==> src/rtl/mem_seq.sv <==
// Byte-serial load/store sequencer: splits a 1/2/4-byte access into single-byte
// transactions on a handshake bus and assembles little-endian load results.
`timescale 1ns/1ps

// state | meaning
// IDLE  | waiting for i_start; validates and latches the request
// XFER  | one byte per ack on the bus, counter selects the byte lane
// FIN   | one-cycle o_done, load result already visible on o_rdata
module mem_seq (
  input  logic        i_clk,
  input  logic        i_rst_n,
  input  logic        i_start,
  input  logic [31:0] i_addr,
  input  logic [31:0] i_wdata,
  input  logic [2:0]  i_insize,
  input  logic        i_insign,
  input  logic [2:0]  i_outsize,
  output logic        o_busy,
  output logic        o_done,
  output logic        o_err,
  output logic [31:0] o_rdata,
  output logic        o_bus_req,
  output logic        o_bus_we,
  output logic [31:0] o_bus_addr,
  output logic [7:0]  o_bus_wdata,
  input  logic [7:0]  i_bus_rdata,
  input  logic        i_bus_ack
);

  typedef enum logic [1:0] {
    IDLE = 2'd0,
    XFER = 2'd1,
    FIN  = 2'd2
  } state_t;

  state_t r_state;
  state_t w_state_nxt;

  logic [31:0] r_addr;
  logic [31:0] r_wdata;
  logic [2:0]  r_size;
  logic        r_store;
  logic        r_insign;
  logic [1:0]  r_cnt;
  logic [31:0] r_buf;
  logic [31:0] r_rdata;
  logic        r_err;

  logic        w_in_nz;
  logic        w_out_nz;
  logic [2:0]  w_req_size;
  logic        w_size_ok;
  logic        w_req_valid;
  logic        w_accept;
  logic        w_reject;
  logic [1:0]  w_last_idx;
  logic        w_last;
  logic        w_xfer_ack;
  logic [7:0]  w_wbyte;
  logic [31:0] w_buf_nxt;
  logic [31:0] w_ext;

  // Request decode: exactly one direction, legal size, naturally aligned.
  assign w_in_nz    = |i_insize;
  assign w_out_nz   = |i_outsize;
  assign w_req_size = w_out_nz ? i_outsize : i_insize;

  always_comb begin
    w_size_ok = 1'b0;
    case (w_req_size)
      3'd1:    w_size_ok = 1'b1;
      3'd2:    w_size_ok = ~i_addr[0];
      3'd4:    w_size_ok = ~(|i_addr[1:0]);
      default: w_size_ok = 1'b0;
    endcase
  end

  assign w_req_valid = (w_in_nz ^ w_out_nz) & w_size_ok;
  assign w_accept    = (r_state == IDLE) & i_start & w_req_valid;
  assign w_reject    = (r_state == IDLE) & i_start & (w_in_nz | w_out_nz) & ~w_req_valid;

  always_comb begin
    w_last_idx = 2'd3;
    case (r_size)
      3'd1:    w_last_idx = 2'd0;
      3'd2:    w_last_idx = 2'd1;
      default: w_last_idx = 2'd3;
    endcase
  end

  assign w_last     = (r_cnt == w_last_idx);
  assign w_xfer_ack = (r_state == XFER) & i_bus_ack;

  always_comb begin
    w_wbyte = r_wdata[7:0];
    case (r_cnt)
      2'd0: w_wbyte = r_wdata[7:0];
      2'd1: w_wbyte = r_wdata[15:8];
      2'd2: w_wbyte = r_wdata[23:16];
      2'd3: w_wbyte = r_wdata[31:24];
      default: w_wbyte = r_wdata[7:0];
    endcase
  end

  // Load buffer with the byte arriving this cycle merged in, so the final
  // byte can be folded into o_rdata on the same edge that enters FIN.
  always_comb begin
    w_buf_nxt = r_buf;
    case (r_cnt)
      2'd0: w_buf_nxt[7:0]   = i_bus_rdata;
      2'd1: w_buf_nxt[15:8]  = i_bus_rdata;
      2'd2: w_buf_nxt[23:16] = i_bus_rdata;
      2'd3: w_buf_nxt[31:24] = i_bus_rdata;
      default: w_buf_nxt = r_buf;
    endcase
  end

  always_comb begin
    w_ext = w_buf_nxt;
    case (r_size)
      3'd1:    w_ext = {{24{r_insign & w_buf_nxt[7]}}, w_buf_nxt[7:0]};
      3'd2:    w_ext = {{16{r_insign & w_buf_nxt[15]}}, w_buf_nxt[15:0]};
      default: w_ext = w_buf_nxt;
    endcase
  end

  always_ff @(posedge i_clk or negedge i_rst_n) begin
    if (!i_rst_n) begin
      r_state <= IDLE;
    end else begin
      r_state <= w_state_nxt;
    end
  end

  // Bus outputs are decoded from state so reset drops o_bus_req immediately.
  always_comb begin
    w_state_nxt = r_state;
    o_busy      = 1'b0;
    o_done      = 1'b0;
    o_bus_req   = 1'b0;
    o_bus_we    = 1'b0;
    o_bus_addr  = 32'd0;
    o_bus_wdata = 8'd0;
    case (r_state)
      IDLE: begin
        if (w_accept) begin
          w_state_nxt = XFER;
        end
      end
      XFER: begin
        o_busy      = 1'b1;
        o_bus_req   = 1'b1;
        o_bus_we    = r_store;
        o_bus_addr  = r_addr + {30'd0, r_cnt};
        o_bus_wdata = r_store ? w_wbyte : 8'd0;
        if (i_bus_ack && w_last) begin
          w_state_nxt = FIN;
        end
      end
      FIN: begin
        o_busy      = 1'b1;
        o_done      = 1'b1;
        w_state_nxt = IDLE;
      end
      default: begin
        w_state_nxt = IDLE;
      end
    endcase
  end

  always_ff @(posedge i_clk or negedge i_rst_n) begin
    if (!i_rst_n) begin
      r_addr   <= 32'd0;
      r_wdata  <= 32'd0;
      r_size   <= 3'd0;
      r_store  <= 1'b0;
      r_insign <= 1'b0;
      r_cnt    <= 2'd0;
      r_buf    <= 32'd0;
      r_rdata  <= 32'd0;
      r_err    <= 1'b0;
    end else begin
      r_err <= w_reject;
      if (w_accept) begin
        r_addr   <= i_addr;
        r_wdata  <= i_wdata;
        r_size   <= w_req_size;
        r_store  <= w_out_nz;
        r_insign <= i_insign;
        r_cnt    <= 2'd0;
        r_buf    <= 32'd0;
      end else if (w_xfer_ack) begin
        if (!r_store) begin
          r_buf <= w_buf_nxt;
        end
        if (w_last) begin
          if (!r_store) begin
            r_rdata <= w_ext;
          end
        end else begin
          r_cnt <= r_cnt + 2'd1;
        end
      end
    end
  end

  assign o_err   = r_err;
  assign o_rdata = r_rdata;

endmodule
==> config.mk <==
export PLATFORM = ihp-sg13g2
export DESIGN_NAME = mem_seq
export DESIGN_NICKNAME = d
export VERILOG_FILES = /design/src/rtl/mem_seq.sv
export SDC_FILE = /design/constraint.sdc
export NUM_CORES = 1
export LEC_CHECK = 0
export ABC_AREA = 1
export BUFFER_PORTS_ARGS = -buffer_cell sg13g2_buf_2
export CORE_MARGIN = 20
export CORE_UTILIZATION = 50
export CTS_CLUSTER_DIAMETER = 120
export DETAILED_ROUTE_END_ITERATION = 10
export GPL_TIMING_DRIVEN = 1
export PLACE_DENSITY = 0.88
export SLEW_MARGIN = 15
export SYNTH_ARGS = -nofsm -noshare
export SYNTH_HDL_FRONTEND = slang
export SYNTH_SLANG_ARGS = --single-unit
==> constraint.sdc <==
create_clock -name i_clk -period 2 [get_ports i_clk]
set_clock_uncertainty 0.15 [all_clocks]
set_input_delay 0.1 -clock i_clk [delete_from_list [all_inputs] [get_ports i_clk]]
set_output_delay 0.1 -clock i_clk [all_outputs]
set_load 0.05 [all_outputs]
* Word level (Yosys, flattened, before mapping)
Index checks and enable logic that the tools add are counted.
** Storage, ports and cells
- Bits in registers :: 138
- Output and inout port bits :: 77
- Logic and storage cells :: 79
** Cells by class
- Add/subtract/negate cells :: 2
- Eq/ne operators :: 15
- Muxes and demuxes :: 25
- Bitwise gates (word level) :: 15
- Reductions and logical operators :: 12
** Operators with widths (number)
- $mux W32 :: 4
- $pmux W32 S2 :: 1
- $mux W8 :: 6
- $add A32 B2 Y32 :: 1
- $pmux W8 S4 :: 1
- $mux W2 :: 5
- $and A1 B1 Y1 :: 8
- $pmux W2 S2 :: 2
- $eq A2 B2 Y1 const B :: 3
- $eq A3 B1 Y1 const B :: 2
- $eq A3 B2 Y1 const B :: 2
- $reduce_and A2 Y1 :: 3
- $reduce_or A3 Y1 :: 2
- $not A1 Y1 :: 5
- $eq A2 B1 Y1 const B :: 2
- $logic_not A2 Y1 :: 2
- $mux W1 :: 4
- $ne A2 B1 Y1 const B :: 2
- $ne A2 B2 Y1 const B :: 2
- $reduce_and A4 Y1 :: 1
- $reduce_or A2 Y1 :: 2
- $eq A3 B3 Y1 const B :: 1
- $mux W3 :: 1
- $pmux W1 S3 :: 1
- other kinds (6) :: 6

* Depth between registers and ports, before layout
Gate-level depths: netlist of the first run.
- Depth in word-level cells :: 8
- Mapped depth :: 15

* Least setup slack after synthesis of the first run
No wires, ideal clock.
- Kind :: register to output
- Start point :: register r_cnt[0]
- End point :: output o_bus_addr[27]
- Arrival :: 2318 ps
- Data required time :: 1750 ps
- Slack :: -568 ps
- Stages on the path, launching flop included :: 14
- Path buffers :: 1
- Cells stage by stage :: dfrbpq_1 > buf_8 > nand2_2 > o21ai_1 > nand4_1 > nor3_2 > nand4_1 > nor3_2 > nand3_1 > nor3_2 > nand3_1 > nor3_2 > nor2_1 > nor3_1
** On the way
- Cells in the longest elaborated chain, start to end :: 2
** RTL lines
- start, declared :: line 44 : logic [1:0] r_cnt;
- start signal, assigned :: line 201 : r_cnt <= r_cnt + 2'd1;
- $add A32 B2 Y32 :: line 154 : o_bus_addr = r_addr + {30'd0, r_cnt};
- $mux W32 :: line 144 : case (r_state)
- end, declared :: line 24 : output logic [31:0] o_bus_addr,
No other way between the ends.

* Worst setup path after layout of the first run
- Start point :: register r_cnt[1]
- End point :: output o_bus_addr[25]
Same word-level chain as after synthesis.

==> impl_metrics.yaml, run 1 <==
run_status:
  status: "finished, violations left"
  violations: "max-fanout violations, negative setup slack"
sta:
  layout_setup_ws_ps: -714.5
  drv_slew: 0
  hold_viol_final: 0
  setup_viol: 23
  setup_tns_ps: -10470
  finalCriticalPeriod_ps: 2715
  fmax_ghz: 0.3684
  tightest_slew_ps: 423.7
  rsz0062_at_grt: "yes"
  drv_fanout: 1
  slew_headroom: 0.8310
  fin_crit_sh: 1.357
  worst_hold_slack_ps: 23.81
finish:
  nFillCells: 879
  final_common_cell: "buf_2"
  syn2layout_area_growth_pct: 45.01
  num_antenna_cells: 0
  final_cell_mix: "buf_2, dfrbpq_1, nand2_1, o21ai_1, buf_1"
  finalNetCount: 1198
  multi_input_area_um2: 4857
  drive_gt1_frac: 0.2502
  final_core_util: 0.7504
  seqCellArea_um2: 6766
worst_setup_path:
  path_class: "reg -> out"
  arrival_ps: 2460
  required_ps: 1750
  startpoint_type: "register"
  worstPathMaxFanout: 3
  reg2reg_depth: 8
  critPathCaptureType: "output port"
cts:
  root_buffer: "buf_8"
  cts.clk_slew.worst_paths_ps: 30
  cts_buffers: 49
  htreeDepth: 5
  clkLatencyLatePin_ps: 360
  cts_buffer_depth: 3
  cts.sinks: 138
  cts_tree: "built"
global_routing:
  antenna_found_initial: 0
  grt_pass1_wl_um: 49890
  grt_pass1_vias: 6845
  overflow: 0
  grt_max_degree: 17
  grtUsageTotal: 0.1135
placement:
  gp_congestion: 0.5415
  dp_slack_ps: -182.8
  dpl.hpwl_um: 21210
  numPortBuffers: 159
routing:
  antenna_left: 0
  wl_um: 33680
  metal4_length_um: 3340
  vias: 7035
  drc: 0
  dr.first_iter.drc_count: 537
  wl_per_cell_um: 29.99
  via_per_inst: 6.264
  drt_first_pass_iters: 4
  wl_metal2_um: 17570
  metal3_length_um: 12770
yosys:
  syn_nets: 822
  synthSimpleGateAreaFrac: 0.1672
  synth_compound_area_frac: 0.1243
  ys_types: 26
  synth_comb_area_leader: "simple AND/OR/NAND/NOR gates"
  synth-xor-area-share: 0.004757
  synth_area_per_cell_um2: 16.52
  synth_mux_area_frac: 0.08771
  yosysSeqAreaShare: 0.5539
  syn_inst: 739
  ys_seq_elements: 138
  netlist_area_um2: 12210
  ys_warn_count: 1
floorplan:
  die_height_um: 196.2
  initial_core_util: 0.5175
  num_rows: 40
  taps: 0
  dieWidth_um: 196.2
  fp.coreArea_um2: 23590
  die_area_um2: 38510
  ioPinCount: 160
power_and_ir_drop:
  power.leakage_nw: 555.8
  total_power_w: 0.01352
  vdd.ir_drop.worst_mv: 9.579
  power_density_nw_per_um2: 764.0
job:
  cap_violations: 0
min_path:
  hold_path.class: "in -> async"
-- per-stage QoR --
step,area (um2),instances
5_1_grt,17700,1123
3_3_place_gp,14310,971
4_1_cts,17610,1129
3_5_place_dp,14320,972
2_1_floorplan,12320,739
6_report,17700,1123
-- power by group --
part	switching [W]	internal, W	total (W)
combinational	0.00258	0.00156	0.00414
clock	0.00105	0.00238	0.00343
sequential	0.000485	0.00546	0.00595
-- final timing paths --
path / from / to / slack (ps)
max: r_cnt[1]$_DFFE_PN0P_ / o_bus_addr[25] / -710
min: i_rst_n / o_rdata[25]$_DFFE_PN0P_ / 20
max reg2reg: r_cnt[0]$_DFFE_PN0P_ / o_rdata[28]$_DFFE_PN0P_ / 130
min reg2reg: r_buf[8]$_DFFE_PN0P_ / r_buf[8]$_DFFE_PN0P_ / 150
max in group asynchronous: i_rst_n / o_rdata[11]$_DFFE_PN0P_ / 1260
min in group i_clk: i_insize[2] / r_addr[30]$_DFFE_PN0P_ / 100
-- worst max-delay path, cell delays in order (launching register included) --
cell and delay [ps]:
dfrbpq_1 210, nor2_2 60, o21ai_1 130, nand4_1 210, nor3_2 140, nand4_1 160, nor3_2 130, nand3_1 130
nor3_2 130, nand3_1 130, buf_2 120, nor2_2 90, inv_2 80, nor3_2 130, buf_2 110, nor3_2 40
buf_8 110
-- flip-flops by register name (all words and copies together) (netlist names) --
register  count
o_rdata      32
r_addr       32
r_buf        32
r_wdata      32
r_size        3
r_cnt         2
r_state       2
o_err         1
r_insign      1
r_store       1
-- synthesized netlist by cell type (all sizes together) --
library cell    n  area share
and3            1      0.0010
a221oi          8      0.0095
nand3          12      0.0089
xnor2           2      0.0024
o21ai         105       0.078
nand4           2      0.0018
a21oi          48       0.036
nor2b           7      0.0055
a21o            1      0.0010
nand2b          4      0.0030
nand3b          1      0.0010
inv            81       0.036
buf            39       0.026
xor2            2      0.0024
dfrbpq        138        0.55
nand2         115       0.069
nor3           39       0.032
mux2           59       0.088
and2            1     0.00074
nor2           74       0.044
-- area by class of cell --
type	instances	area share
Sequential cell	138	0.3823
Multi-Input combinational cell	481	0.2744
Timing Repair Buffer	364	0.2298
Clock buffer	49	0.08498
Inverter	81	0.02542
Clock inverter	10	0.003075
-- kinds of logic after synthesis --
logic type	Yosys count
buf+inv	120
simple gates	256
compound gates	162
flops	138
xor+xnor	4
mux	59
-- repair_timing --
| action | 4_1_cts | 5_1_grt |
|---|---|---|
| hold endpoints to repair | 113 | 0 |
| setup endpoints to repair | 25 | 52 |
| pin swaps | 3 | 15 |
| gates resized for setup | 48 | 30 |
| hold buffers | 83 | 0 |
| setup buffers | 15 | 7 |
| cloned | 0 | 0 |
-- per-layer routing --
metal | GRT usage | up-vias | share of wire
Metal4 | 0.01640 | 0 | 0.099
Metal1 | - | 3329 | -
Metal2 | 0.3068 | 3327 | 0.52
Metal5 | 0 | - | 0
Metal3 | 0.1513 | 379 | 0.38
Note: power is estimated with default switching activity, not from simulation.
==> run 2, diff against run 1 <==
ABC_AREA = default   (was 1)
PLACE_DENSITY = 0.87   (was 0.88)
==> impl_metrics.yaml, run 2 <==
run_status:
  status: "finished, violations left"
  violations: "max-fanout violations"
sta:
  drv_slew: 0
  fin_crit_sh: 0.9787
  layout_setup_ws_ps: 42.51
  hold_viol_final: 0
  fmax_ghz: 0.5109
  rsz0062_at_grt: "yes"
  finalCriticalPeriod_ps: 1957
  setup_viol: 0
  drv_fanout: 1
  tightest_slew_ps: 463.2
  slew_headroom: 0.8153
min_path:
  hold_path.class: "in -> reg"
global_routing:
  grt_max_degree: 17
  grt_pass1_wl_um: 46360
  grt_pass1_vias: 6318
  overflow: 0
  antenna_found_initial: 0
  grtUsageTotal: 0.09839
yosys:
  synth.most_common_cell: "dfrbpq_1"
  synthFlopType: "dfrbpq_1"
  synth_common_cells: "dfrbpq_1, mux2_1, nor2_1"
  syn_inst: 677
  yosysTopAreaCell: "dfrbpq_1"
  syn_nets: 760
  ys_warn_count: 1
  synth_area_per_cell_um2: 19.51
  ys_types: 30
  netlist_area_um2: 13210
  ys_seq_elements: 138
  yosysSeqAreaShare: 0.5118
  synth_area_leaders: "dfrbpq_1, mux2_1, nor2_1, nand2_1, o21ai_1"
  synth_top_area_share: 0.5118
worst_setup_path:
  critPathCaptureType: "output port"
  r2r_setup_slack_ps: 280
  path_class: "reg -> out"
  arrival_ps: 1710
  worstPathMaxFanout: 6
  startpoint_type: "register"
  required_ps: 1750
routing:
  dr.first_iter.drc_count: 403
  antenna_left: 0
  drc: 0
  drt_first_pass_iters: 4
  wl_per_cell_um: 31.39
  wl_um: 31930
  vias: 6491
  metal3_length_um: 12720
  via_per_inst: 6.382
  wl_metal2_um: 17340
  metal4_length_um: 1851
cts:
  cts.sinks: 138
  cts_tree: "built"
  cts_buffer_depth: 3
  htreeDepth: 5
  cts.clk_slew.worst_paths_ps: 30
  cts_buffers: 49
  clkLatencyLatePin_ps: 360
  root_buffer: "buf_8"
floorplan:
  taps: 0
  die_area_um2: 41020
  ioPinCount: 160
  num_rows: 42
  fp.coreArea_um2: 25760
  dieWidth_um: 202.5
  initial_core_util: 0.5128
  die_height_um: 202.5
finish:
  syn2layout_area_growth_pct: 34.90
  final_cell_mix: "buf_2, dfrbpq_1, mux2_1, dlygate4sd3_1, buf_1"
  drive_gt1_frac: 0.2330
  num_antenna_cells: 0
  final_common_cell: "buf_2"
  finalNetCount: 1092
placement:
  gp_congestion: 0.5898
  dpl.hpwl_um: 20720
  numPortBuffers: 159
  dp_slack_ps: 247.6
job:
  cap_violations: 0
power_and_ir_drop:
  total_power_w: 0.01291
  power.leakage_nw: 676.6
  power_density_nw_per_um2: 724.3
  vdd.ir_drop.worst_mv: 8.638
run 2: repair_timing:
action / CTS / global route
setup buffers: 2 / 9
hold endpoints to repair: 115 / 0
cloned: 0 / 0
hold buffers: 85 / 0
endpoints found under the setup margin: 12 / 25
pin swaps: 3 / 5
gates resized for setup: 6 / 19
run 2: cells by family (layout without fill, tap and decap cells):
logic type / count (synthesis) / count (layout) / share of synthesized area
DFF: 138 / 138 / 0.5118
xor gates and xnor gates: 33 / 33 / 0.03626
buffers and inverters: 61 / 401 / 0.04808
and+or+nand+nor: 226 / 226 / 0.1456
muxes: 132 / 132 / 0.1934
AOI/OAI and AO/OA: 87 / 87 / 0.06483
run 2: metal layers:
| layer | vias up | global-route usage | part of all wire |
|---|---|---|---|
| Metal2 | 3071 | 0.2626 | 0.54 |
| Metal1 | 3151 | - | - |
| Metal4 | 4 | 0.006223 | 0.058 |
| Metal3 | 265 | 0.1394 | 0.40 |
| Metal5 | - | 0 | 0.00053 |
run 2: area by class of cell:
cell class                      instances  area (um2)
Multi-Input combinational cell        478        5846
Sequential cell                       138        6766
Clock inverter                         10       54.43
Clock buffer                           49        1504
Timing Repair Buffer                  332        3594
Fill cell                            1045        7938
Inverter                               10       54.43
run 2: final timing paths:
check,startpoint,to,cells after the start
hold reg to reg,r_buf[4]$_DFFE_PN0P_,r_buf[4]$_DFFE_PN0P_,2
setup / recovery,r_addr[17]$_DFFE_PN0P_,o_bus_addr[28],6
hold / removal,i_insize[1],r_size[2]$_DFFE_PN0P_,4
setup reg to reg,r_state[0]$_DFFE_PN0P_,r_buf[19]$_DFFE_PN0P_,8
max in group asynchronous,i_rst_n,o_rdata[11]$_DFFE_PN0P_,5
min in group asynchronous,i_rst_n,o_rdata[28]$_DFFE_PN0P_,2
run 2: critical path, stage by stage, from the launching register on:
cell      delay [ps]
dfrbpq_1         240
nand4_1          220
nor2_2           180
and4_1           230
and3_1           160
mux2_1           160
buf_2            140
run 2: power by group:
part           switching (W)  internal, W  total [W]
Combinational        0.00197      0.00168    0.00365
Sequential          0.000558      0.00529    0.00585
Clock                0.00102      0.00238    0.00340
Total                0.00355      0.00935     0.0129
run 2: stage by stage:
| step | hold slack, ps | instances | utilization | TNS (ps) | cell area [um2] |
|---|---|---|---|---|---|
| 6_report | 42.89 | 1017 | 0.6918 | 0 | 17820 |
| 3_5_place_dp | 139.6 | 862 | 0.5687 | 0 | 14650 |
| 2_1_floorplan | 47.01 | 677 | - | 0 | 13210 |
| 5_1_grt | 50.47 | 1017 | 0.6918 | -233.9 | 17820 |
| 4_1_cts | 4.138 | 1008 | 0.6844 | 0 | 17630 |
| 3_3_place_gp | 134.7 | 862 | 0.5687 | 0 | 14650 |
